$ cat config.mk
export PLATFORM = ihp-sg13g2
export DESIGN_NAME = store_narrow_rmw
export DESIGN_NICKNAME = d
export VERILOG_FILES = /design/src/rtl/store_narrow_rmw.sv
export SDC_FILE = /design/constraint.sdc
export NUM_CORES = 1
export LEC_CHECK = 0
export ABC_CLOCK_PERIOD_IN_PS = 1450
export BUFFER_PORTS_ARGS = -buffer_cell sg13g2_buf_1
export CAP_MARGIN = 5
export CORE_MARGIN = 20
export CORE_UTILIZATION = 56
export CTS_BUF_LIST = sg13g2_buf_2
export CTS_CLUSTER_DIAMETER = 200
export DETAILED_ROUTE_END_ITERATION = 12
export PLACE_DENSITY_LB_ADDON = 0.1
export SYNTH_ARGS = -nofsm -noshare
export SYNTH_HDL_FRONTEND = slang
export SYNTH_SLANG_ARGS = --single-unit
$ cat constraint.sdc
create_clock -name clk -period 1.45 [get_ports clk]
set_clock_uncertainty 0.1 [all_clocks]
set_input_delay 0.2175 -clock clk [delete_from_list [all_inputs] [get_ports clk]]
set_output_delay 0.2175 -clock clk [all_outputs]
set_load 0.005 [all_outputs]
$ cat src/rtl/store_narrow_rmw.sv
// Narrowing store unit: writes byte/halfword/word slices of a register value
// into word-organised memory, using read-modify-write for sub-word stores and
// flagging values that do not survive narrowing plus sign extension.
module store_narrow_rmw #(
  parameter int unsigned ADDR_W  = 30,
  parameter int unsigned TIMEOUT = 15
) (
  input  logic              clk,
  input  logic              rst_n,
  input  logic              req_valid,
  output logic              req_ready,
  input  logic [31:0]       req_addr,
  input  logic [31:0]       req_data,
  input  logic [1:0]        req_size,
  output logic [ADDR_W-1:0] mem_addr,
  output logic              mem_rd_en,
  input  logic [31:0]       mem_rdata,
  input  logic              mem_rd_valid,
  output logic              mem_wr_en,
  output logic [31:0]       mem_wdata,
  output logic              done,
  output logic              err,
  output logic              trunc_ovf
);

  localparam int unsigned CNT_W = 8;

  localparam logic [1:0] SZ_BYTE = 2'b00;
  localparam logic [1:0] SZ_HALF = 2'b01;
  localparam logic [1:0] SZ_WORD = 2'b10;

  typedef enum logic [2:0] {
    S_IDLE,
    S_READ,
    S_WAIT,
    S_WRITE,
    S_FIN,
    S_ERR
  } state_t;

  state_t             state, state_nxt;
  logic [31:0]        addr_q;
  logic [15:0]        data_q;
  logic [1:0]         size_q;
  logic               ovf_q;
  logic [31:0]        wdata_q;
  logic [CNT_W-1:0]   cnt_q;

  logic               accept_c;
  logic               misalign_c;
  logic               ovf_c;
  logic [31:0]        merge_c;

  logic               req_ready_c;
  logic               mem_rd_en_c;
  logic               mem_wr_en_c;
  logic               done_c;
  logic               err_c;
  logic               trunc_ovf_c;
  logic [ADDR_W-1:0]  mem_addr_c;
  logic [31:0]        mem_wdata_c;

  // Request qualification: acceptance, alignment and narrowing-loss checks
  always_comb begin
    accept_c   = req_valid && (state == S_IDLE);
    misalign_c = (req_size == 2'b11) ||
                 ((req_size == SZ_HALF) && req_addr[0]) ||
                 ((req_size == SZ_WORD) && (req_addr[1:0] != 2'b00));
    ovf_c      = 1'b0;
    if (req_size == SZ_BYTE) begin
      ovf_c = (req_data[31:8] != {24{req_data[7]}});
    end else if (req_size == SZ_HALF) begin
      ovf_c = (req_data[31:16] != {16{req_data[15]}});
    end
  end

  // Lane merge of the captured store data into the returned memory word
  always_comb begin
    merge_c = mem_rdata;
    if (size_q == SZ_BYTE) begin
      merge_c[{addr_q[1:0], 3'b000} +: 8] = data_q[7:0];
    end else if (addr_q[1]) begin
      merge_c[31:16] = data_q;
    end else begin
      merge_c[15:0] = data_q;
    end
  end

  // State register
  always_ff @(posedge clk or negedge rst_n) begin
    if (!rst_n) begin
      state <= S_IDLE;
    end else begin
      state <= state_nxt;
    end
  end

  // Next-state logic; read data arriving on the timeout cycle still wins
  always_comb begin
    state_nxt = state;
    unique case (state)
      S_IDLE: begin
        if (accept_c) begin
          if (misalign_c) begin
            state_nxt = S_ERR;
          end else if (req_size == SZ_WORD) begin
            state_nxt = S_WRITE;
          end else begin
            state_nxt = S_READ;
          end
        end
      end
      S_READ:  state_nxt = S_WAIT;
      S_WAIT: begin
        if (mem_rd_valid) begin
          state_nxt = S_WRITE;
        end else if (cnt_q == CNT_W'(TIMEOUT)) begin
          state_nxt = S_ERR;
        end
      end
      S_WRITE: state_nxt = S_FIN;
      S_FIN:   state_nxt = S_IDLE;
      S_ERR:   state_nxt = S_IDLE;
      default: state_nxt = S_IDLE;
    endcase
  end

  // Output decode; ready tracks the state being entered so it never lags
  always_comb begin
    req_ready_c = (state_nxt == S_IDLE);
    mem_rd_en_c = (state == S_READ);
    mem_wr_en_c = (state == S_WRITE);
    done_c      = (state == S_FIN);
    err_c       = (state == S_ERR);
    trunc_ovf_c = (state == S_FIN) && ovf_q;
    mem_addr_c  = mem_addr;
    mem_wdata_c = mem_wdata;
    if ((state == S_READ) || (state == S_WRITE)) begin
      mem_addr_c = addr_q[ADDR_W+1:2];
    end
    if (state == S_WRITE) begin
      mem_wdata_c = wdata_q;
    end
  end

  // Registered outputs
  always_ff @(posedge clk or negedge rst_n) begin
    if (!rst_n) begin
      req_ready <= 1'b1;
      mem_rd_en <= 1'b0;
      mem_wr_en <= 1'b0;
      done      <= 1'b0;
      err       <= 1'b0;
      trunc_ovf <= 1'b0;
      mem_addr  <= '0;
      mem_wdata <= '0;
    end else begin
      req_ready <= req_ready_c;
      mem_rd_en <= mem_rd_en_c;
      mem_wr_en <= mem_wr_en_c;
      done      <= done_c;
      err       <= err_c;
      trunc_ovf <= trunc_ovf_c;
      mem_addr  <= mem_addr_c;
      mem_wdata <= mem_wdata_c;
    end
  end

  // Request capture, merged write word and wait-cycle counter
  always_ff @(posedge clk or negedge rst_n) begin
    if (!rst_n) begin
      addr_q  <= '0;
      data_q  <= '0;
      size_q  <= '0;
      ovf_q   <= 1'b0;
      wdata_q <= '0;
      cnt_q   <= '0;
    end else begin
      if (accept_c) begin
        addr_q  <= req_addr;
        data_q  <= req_data[15:0];
        size_q  <= req_size;
        ovf_q   <= ovf_c;
        wdata_q <= req_data;
      end
      if (state == S_READ) begin
        cnt_q <= '0;
      end else if (state == S_WAIT) begin
        if (mem_rd_valid) begin
          wdata_q <= merge_c;
        end else if (cnt_q != CNT_W'(TIMEOUT)) begin
          cnt_q <= cnt_q + CNT_W'(1);
        end
      end
    end
  end

endmodule
==> Word-level counts from Yosys, hierarchy flattened <==
Cells that the tools add are included.
{ "word_totals": {"wordCells": 67, "in_bits": 102, "output_inout_bits": 68, "ff_bits": 162, "latchBits": 0, "ramBits": 0, "n_memories": 0, "mem_bits_ro": 0} }
{ "op_classes": {"n_mul": 0, "reduce_logical": 15, "n_shift": 2, "eq_ne": 13, "add_sub_neg": 2, "magnitude_cmp": 0, "div_mod_pow": 0, "n_bitwise": 0, "muxes": 20} }
{ "ops": {"columns": ["cell", "n"], "rows": [
  ["$mux W32", 5],
  ["$bwmux W32", 1],
  ["$mux W16", 2],
  ["$mux W8", 4],
  ["$shift A8 B7 Y32 const A", 1],
  ["$shiftx A8 B7 Y32", 1],
  ["$ne A24 B24 Y1", 1],
  ["$ne A16 B16 Y1", 1],
  ["$mux W3", 4],
  ["$pmux W3 S4", 1],
  ["$add A8 B1 Y8 const B", 1],
  ["$eq A8 B4 Y1 const B", 1],
  ["$ne A8 B4 Y1 const B", 1],
  ["$neg A5 Y7", 1],
  ["$eq A3 B2 Y1 const B", 2],
  ["$eq A3 B3 Y1 const B", 2],
  ["$logic_not A3 Y1", 2],
  ["$reduce_bool A2 Y1", 3],
  ["$eq A2 B2 Y1 const B", 2],
  ["$logic_and A1 B1 Y1", 4],
  ["$logic_not A2 Y1", 2],
  ["$eq A3 B1 Y1 const B", 1],
  ["$logic_or A1 B1 Y1", 3],
  ["$reduce_and A3 Y1", 1],
  ["4 further kinds", 5]
]} }

==> Longest topological paths before layout <==
Gate-level depths: netlist (run 1).
{ "logic_depth": {"word_depth": 8, "ltp_mapped": 8, "ltp_nobuf": 5} }

==> Worst setup path before layout (run 1) <==
OpenSTA, ideal clock, no wires.
{ "synth_timing": {"path_type": "register to register", "startpoint": "register cnt_q[0]", "endpoint": "register cnt_q[7]", "stages_incl_launch_ff": 6, "slack_ns": 0.326, "t_required_ns": 1.230, "n_path_buf": 0, "t_arrival_ns": 0.904, "period_less_slack_ns": 1.124, "setup_ns": 0.120, "cell_sequence": "dfrbpq_1 > nand4_1 > nor4_2 > nand4_1 > xor2_1 > nor2_2"} }
{ "synth_between": {"elab_chain_len": 5, "elab_cells_between_ends": 8, "classes_between": "add/sub (1); eq/ne (1); mux (4); reduce/logical (2)"} }
{ "synth_rtl": {"columns": ["item", "line", "source"], "rows": [
  ["from (decl)", "47", "logic [CNT_W-1:0] cnt_q;"],
  ["from (signal assigned)", "192", "cnt_q <= cnt_q + CNT_W'(1);"],
  ["$add A8 B1 Y8", "192", null],
  ["$mux W8", "191", "end else if (cnt_q != CNT_W'(TIMEOUT)) begin"],
  ["$mux W8", "189", "if (mem_rd_valid) begin"],
  ["$mux W8", "188", "end else if (state == S_WAIT) begin"],
  ["$mux W8", "186", "if (state == S_READ) begin"]
]} }
Parallel ways exist; a longest one is shown, timed or not. The select of a mux whose other input is x is not followed.
A chain may end at the register's enable or synchronous reset.

==> Worst setup path in the final report (run 1) <==
{ "layout_timing": {"startpoint": "register size_q[0]", "endpoint": "register wdata_q[5]"} }
{ "layout_between": {"elab_chain_len": 5} }
{ "layout_rtl": {"columns": ["item", "line", "source"], "rows": [
  ["from (decl)", "44", "logic [1:0] size_q;"],
  ["from (signal assigned)", "182", "size_q <= req_size;"],
  ["$logic_not A2 Y1", "80", "if (size_q == SZ_BYTE) begin"],
  ["$mux W32", "80", null],
  ["$mux W32", "189", null],
  ["$mux W32", "188", null],
  ["$mux W32", "186", null],
  ["to (signal assigned)", "184", "wdata_q <= req_data;"],
  ["to (signal assigned)", "190", "wdata_q <= merge_c;"],
  ["to (decl)", "46", "logic [31:0] wdata_q;"]
]} }
Every way passes these cells.

==> results of run 1 <==
[sequential cells by signal (all words and copies together), names as in the netlist]
register   flops
done           1
mem_rd_en      1
addr_q        32
cnt_q          8
mem_wdata     32
size_q         2
data_q        16
mem_wr_en      1
wdata_q       32
err            1
ovf_q          1
req_ready      1
state          3
trunc_ovf      1
mem_addr      30
[kinds of logic (layout without fill, tap and decap cells)]
family | after synthesis | in the layout
mux | 188 | 188
flops | 162 | 162
simple gates | 94 | 94
buf+inv | 43 | 403
compound gates | 42 | 42
xor+xnor | 5 | 5
[report_power, final]
part | total, mW | internal [mW] | switching, mW
logic | 4.71 | 2.84 | 1.88
clock network | 1.70 | 0.671 | 1.03
registers | 9.83 | 8.97 | 0.852
total | 16.2 | 12.5 | 3.76
[final cells by class]
class / count / area, sq um
multi-input combinational: 329 / 4741
clock inverter: 2 / 10.89
sequential: 162 / 7936
clock buffer: 49 / 444.5
fill: 848 / 5817
inverter: 8 / 43.55
timing repair buffer: 344 / 3509
[routing by layer]
metal	global-route usage	part of all wire	wire length [um]	up-vias
Metal1	-	-	-	2750
Metal5	0	0	0	-
Metal2	0.2702	0.55	15840	2548
Metal3	0.1520	0.43	12250	97
Metal4	0.002781	0.025	726	0
[through the flow]
| step | cell area (sq um) | util |
|---|---|---|
| 2_1_floorplan | 13120 | - |
| 3_3_place_gp | 14560 | 0.6472 |
| 3_5_place_dp | 14560 | 0.6472 |
| 4_1_cts | 16600 | 0.7379 |
| 5_1_grt | 16690 | 0.7415 |
| 6_report | 16690 | 0.7415 |
[what timing repair did]
item,CTS,global route
endpoints found under the hold margin,87,5
hold buffers,97,4
setup buffers,0,2
endpoints found under the setup margin,0,1
[worst min-delay path: cells and delay by family]
kind / cells / cell delay (ns)
buffers and inverters: 1 / 0.09
AND/OR/NAND/NOR: 3 / 0.14
AO/OA/AOI/OAI: 2 / 0.15
[cell usage in the layout, fill, tap and decap left out, types with 4 or more instances in the layout]
cell type and n:
nand2_1 25, and2_1 6, dfrbpq_1 162, dlygate4sd3_1 101, inv_1 10, buf_2 76, buf_1 212, nand2b_1 4
o21ai_1 27, a22oi_1 10, nor2_1 17, mux2_1 188, nand4_1 8, nand3_1 6, nor4_1 7, nor3_1 6
[final timing paths]
| kind | start | slack (ns) | to |
|---|---|---|---|
| worst min-delay path | req_data[13] | 0.14 | ovf_q$_DFFE_PN0P_ |
| worst min register to register | ovf_q$_DFFE_PN0P_ | 0.18 | trunc_ovf$_DFF_PN0_ |
| worst max register to register | size_q[0]$_DFFE_PN0P_ | 0.09 | wdata_q[5]$_DFF_PN0_ |
| worst max-delay path | size_q[0]$_DFFE_PN0P_ | 0.09 | wdata_q[5]$_DFF_PN0_ |
| max in group asynchronous | rst_n | 0.36 | addr_q[3]$_DFFE_PN0P_ |
| min in group asynchronous | rst_n | 0.38 | wdata_q[0]$_DFF_PN0_ |
==> results.md, run 1 <==
* Status: complete, but fails checks
* Failing checks: max-fanout violations
* Die area at between 30000 and 40000 sq um
* Final setup margin at between 0.08 and 0.09 ns
* Simple-Gate Fraction of Synth Area at 0.06473
* Worst skew pair latency at 0.44 ns
* Max incr delay on CP at approximately 0.42 ns
* Post-synth top area share at 0.6050
* Die Height at approximately 190 um
* Worst Path Buf+Inv at 0
* Dpl hpwl at 21020 um
* Hold_ws at between 0.1 and 0.15 ns
* Pwr Total at around 16 mW
* CP Depth at 5
* Hold Crit Class: input port to flip-flop
* Mapped cell area at ~13000 sq um
* Avg Cell Area, Syn at 24.57 sq um
* Width of the chip at a little under 200 um
* Crit-path cells: or2_1 -> nor2_1 -> nor2_1 -> mux2_1 -> mux2_1
* Hold Crit Depth at 6
* Yosys warning count at 1
* Post-route ant nets at 0
* Slowest stage cell, crit path: nor2_1
* DRC at 0
* Worst reg2reg path depth at 5
* Grt ovf at 0
* Post-synthesis xor/xnor area fraction at 0.005533
* Pwr Density at between 900 and 1000 nW/um^2
* Number of buffers created by CTS at 49
* Cell accounting for the most synthesized area: dfrbpq_1
* Synth top cells by count: mux2_1 (188), dfrbpq_1 (162), o21ai_1 (27)
* CTS clk-pin slew, worst paths at 0.07 ns
* Starting Density at 0.5830
* Fin. max-slew vios at 0
* Syn nets at ~640
* Critical Path AT at 1.59 ns
* Final hold violation count at 0
* Tmin final at around 1.4 ns
* Unrepaired setup endpoints after global routing: no
* Vias in the first global route at around 5900
* Rows at 39
* IO Pins at between 150 and 200
* # Taps at 0
* Post-CTS Resized at 0
* Via count at roughly 5400
* Worst Setup Start Kind: flip-flop
* Wire length of the first global-routing pass at between 40000 and 50000 um
* Register bit total from synthesis at 162
* CTS max path bufs at 3
* H-tree depth at 5
* Final RePlAce weighted congestion at 0.5577
* Post-Syn Instances at roughly 530
* Fin nets at roughly 1000
* Initial antenna violation count at 0
* CTS Root Cell: buf_2
* Critical Path Fanout Max at 8
* Ant. Diodes at 0
* CTS tree: done
* Slew @ Worst Pin at ~0.53 ns
* Largest net degree at the start of global routing at 17
* Compound-Gate Fraction of Synth Area at 0.03109
* Worst slack at placement at ~0.056 ns
* Ys flop type: dfrbpq_1
* Fmax at between 700 and 800 MHz
* CP endpoint kind: flip-flop
* Fraction of layout cells with a size suffix above 1 at 0.09396
* CP Data Required Time at between 1.5 and 2 ns
* VDD IR-drop max at approximately 9000 uV
* PortBufs at 169
* Slew Limit Headroom at 0.7879
* WL/cell at 32.23 um
* Setup_tns at 0 ns
* Max cap viols at 0
* Top Family by Delay on Critical Path: simple AND/OR/NAND/NOR gates
* Clock sink count at around 160
* Max-fanout violation count at 1
* Most common cell in the synthesized netlist: mux2_1
* Initial DRC Count at 298
* Final wirelength at around 29000 um
* Static Leak at about 510 nW
* Top post-synthesis cells by area: dfrbpq_1 (60%), mux2_1 (26%), o21ai_1 (1.9%)
* Total core area at about 23000 sq um
* Sequential area share after synthesis at 0.6050
* Critical path class: flip-flop to flip-flop
* Largest family of logic cells by synthesized area: multiplexers
* Post-Layout Cell Count at 894
* Placed Instances at 740
* Area grow syn2layout at 27.19%
* Yosys cell types at 31
* GRT Util Overall at 0.1028
* Fraction of synthesized area in multiplexers at 0.2600
* Average vias per placed instance at between 6 and 7
* Period utilization at 0.9388
* Setup-failing EPs final at 0
* TritonRoute pass-1 iters at 4
(Power assumes the default switching activity.)
==> inputs of run 2 (changes only) <==
Settings changed: ABC_AREA set to 1.
==> run 2 against run 1 <==
The flow still finishes with violations (max-fanout violations). Routed wire length rose by 11%. Die area rose by 0.64%. Final area up 1.2%. Clock power about the same. Cell count rose by 26%. Critical path depth rose by 2. Largest power group unchanged. Maximum frequency up 4.3%. Sequential share of layout area shrank 0.56 points. First-iteration DRC count grew 83%. Largest cell class unchanged. Combinational power decreased by 9.1%. Non-clock buffer count grew 17. Critical path type unchanged. Power down 5.6%.
==> results.md, run 2 <==
* Status: complete, but fails checks
* Failing checks: max-fanout violations
* Worst skew pair latency at 0.46 ns (+0.02 ns)
* RR Startpoint: state[0]$_DFF_PN0_
* CTS max path bufs at 3 (unchanged)
* Register bit total from synthesis at 162 (unchanged)
* Sequential area share after synthesis at 0.6002 (-0.004820)
* Grt ovf at 0 (unchanged)
* Via count at 6806 (+26%)
* Setup-failing EPs final at 0 (unchanged)
* Critical Path Fanout Max at 8 (unchanged)
* Yosys cell types at 29 (-6.5%)
* Worst Setup Start Kind: flip-flop
* Syn nets at 853 (+34%)
* Initial antenna violation count at 0 (unchanged)
* Pwr Density at 907.9 nW/um^2 (-6.7%)
* Post-Syn Instances at 751 (+41%)
* Mapped cell area at 13220 sq um (+0.80%)
* Avg Cell Area, Syn at 17.61 sq um (-28%)
* Synth top cells by count: dfrbpq_1 (162), a21oi_1 (120), nor2_1 (100)
* Post-route ant nets at 0 (unchanged)
* Average vias per placed instance at 6.055 (+0.34%)
* Endpoint of the worst register-to-register path: mem_wdata[21]$_DFFE_PN0P_
* H-tree depth at 5 (unchanged)
* Vias in the first global route at 6994 (+19%)
* Final hold violation count at 0 (unchanged)
* Share of the core filled with cells at 0.7479 (+0.006437)
* TritonRoute pass-1 iters at 4 (unchanged)
* Largest net degree at the start of global routing at 17 (unchanged)
* Biggest regs: addr_q: 32 flops, mem_wdata: 32 flops, wdata_q: 32 flops
* WL Metal2 at 16500 um (+4.1%)
* Critical path class: flip-flop to flip-flop
* Max-fanout violation count at 1 (unchanged)
* Hold EP: wdata_q[11]$_DFF_PN0_
* Area grow syn2layout at 27.68%
* CTS clk-pin slew, worst paths at 0.07 ns (about the same)
* Worst reg2reg path depth at 7 (+2)
* Period utilization at 0.8998 (-0.03894)
* Fraction of layout cells with a size suffix above 1 at 0.08363 (-0.01033)
* Hold_ws at 0.03715 ns (-0.1054 ns)
* Area after DPL at 14830 sq um (+1.8%)
* Tmin final at 1.305 ns (-0.05647 ns)
* WL/cell at 28.35 um (-12%)
* Slew @ Worst Pin at 0.3088 ns (-0.2231 ns)
* IO Pins at 170 (unchanged)
* Design area at 16880 sq um (+1.2%)
* Post-synth top area share at 0.6002 (-0.004820)
* Filler Cells Inserted at 967 (+14%)
* Final wirelength at 31860 um (+11%)
* Rows at 39 (unchanged)
* Most frequent cells in the layout: buf_1 (238), dfrbpq_1 (162), a21oi_1 (120)
* Max cap viols at 0 (unchanged)
* Starting Density at 0.5858 (+0.002835)
* Fin nets at 1226 (+23%)
* Hold Crit Class: input port to flip-flop
* Wire length of the first global-routing pass at 48500 um (+13%)
* Critical Path AT at 1.53 ns (-0.06 ns)
* Metal3 routed WL at 13580 um (+11%)
* CP Data Required Time at 1.68 ns (about the same)
* Dpl hpwl at 22970 um (+9.2%)
* Most common cell in the synthesized netlist: dfrbpq_1
* Initial DRC Count at 544 (+83%)
* Cell accounting for the most synthesized area: dfrbpq_1
* Yosys warning count at 1 (unchanged)
* CTS tree: done
* Post-Layout Cell Count at 1124 (+26%)
* Ant. Diodes at 0 (unchanged)
* PortBufs at 169 (unchanged)
* Ys flop type: dfrbpq_1
* Final RePlAce weighted congestion at 0.5872 (+5.3%)
* Top post-synthesis cells by area: dfrbpq_1 (60%), a21oi_1 (8.2%), nor2_1 (5.5%)
* GRT Util Overall at 0.1142 (+0.01144)
* Fin. max-slew vios at 0 (unchanged)
* Hold Crit Start: mem_rdata[11]
* Total core area at 22570 sq um (+0.31%)
* Die Height at 193.7 um (+0.32%)
* Fmax at 766.4 MHz (+4.3%)
* # Taps at 0 (unchanged)
* Flop-to-flop setup slack at 0.15 ns (+0.06 ns)
* Placed Instances at 975 (+32%)
* CP endpoint kind: flip-flop
* Width of the chip at 193.7 um (+0.32%)
* Clock sink count at 162 (unchanged)
* Commonest non-fill, non-tap cell in the layout: buf_1
* Die area at 37510 sq um (+0.64%)
* WL Metal4 at 1779 um (+150%)
* CTS Root Cell: buf_2
* Hold Crit Depth at 4 (-2)
* Unrepaired setup endpoints after global routing: no
* Slew Limit Headroom at 0.8768 (+0.08897)
* DRC at 0 (unchanged)
* Number of buffers created by CTS at 49 (unchanged)
* Setup_tns at 0 ns (unchanged)
* Static Leak at 475.1 nW (-6.8%)
* VDD IR-drop max at 16830 uV (+88%)
[run 2: cell types whose count changed after synthesis, moves of 10 or more]
cell,delta
a221oi_1,+16
a21oi_1,+117
nor2_1,+83
buf_4,-12
inv_1,+63
mux2_1,-153
nand3_1,+12
o21ai_1,+10
nand2_1,+62
[run 2: area by class of cell]
type,count,area (sq um),share of cell area
flip-flops and latches,162,7936,0.4701
multi-input cells,476,4467,0.2646
repair buffers,361,3609,0.2138
clock buffers,49,444.5,0.02633
inverters,74,415.5,0.02461
clock inverters,2,10.89,0.0006448
[run 2: worst max path at each step]
stage / from / end / slack (ns)
6_report: state[0]$_DFF_PN0_ / mem_wdata[21]$_DFFE_PN0P_ / 0.15
4_1_cts: state[0]$_DFF_PN0_ / mem_wdata[25]$_DFFE_PN0P_ / 0.12
3_5_place_dp: req_valid / wdata_q[23]$_DFF_PN0_ / 0.11
5_1_grt: state[0]$_DFF_PN0_ / mem_wdata[25]$_DFFE_PN0P_ / 0.01
3_3_place_gp: req_valid / wdata_q[24]$_DFF_PN0_ / 0.18
2_1_floorplan: state[0]$_DFF_PN0_ / mem_wdata[10]$_DFFE_PN0P_ / 0.38
[run 2: power by group]
part / total [mW] / switching, mW / internal, mW
clock network: 1.73 / 1.06 / 0.671
registers: 9.32 / 0.619 / 8.70
logic: 4.28 / 2.48 / 1.80
total: 15.3 / 4.16 / 11.2
[run 2: what timing repair did]
action	4_1_cts	5_1_grt
hold buffers	97	1
setup endpoints to repair	0	2
gates resized for setup	0	1
setup buffers	0	0
endpoints found under the hold margin	90	1
[run 2: kinds of logic after synthesis]
| group | Yosys count | synth area share |
|---|---|---|
| AO/OA/AOI/OAI | 182 | 0.1331 |
| buffers and inverters | 113 | 0.06202 |
| flip-flops | 162 | 0.6002 |
| multiplexers | 35 | 0.04803 |
| AND/OR/NAND/NOR | 259 | 0.1567 |
[run 2: per-layer routing]
| layer | global-route usage | vias up | part of all wire |
|---|---|---|---|
| Metal5 | 0 | - | 0.00028 |
| Metal4 | 0.008394 | 4 | 0.056 |
| Metal3 | 0.1704 | 269 | 0.43 |
| Metal2 | 0.2926 | 3162 | 0.52 |
| Metal1 | - | 3371 | - |
[run 2: worst max-delay path, cell delays in order (launching register included)]
cell	delay (ns)
dfrbpq_1	0.22
inv_1	0.05
nor2_1	0.07
inv_1	0.05
nor2_1	0.15
buf_8	0.14
buf_1	0.20
mux2_1	0.21
[run 2: per-stage QoR]
step	power (mW)	setup slack, ns
after floorplan	11.87	0.3833
after global placement	13.25	0.1806
after CTS	15.23	0.1228
after detailed placement	13.43	0.1080
final	15.33	0.1453
after global routing	16.13	0.01100
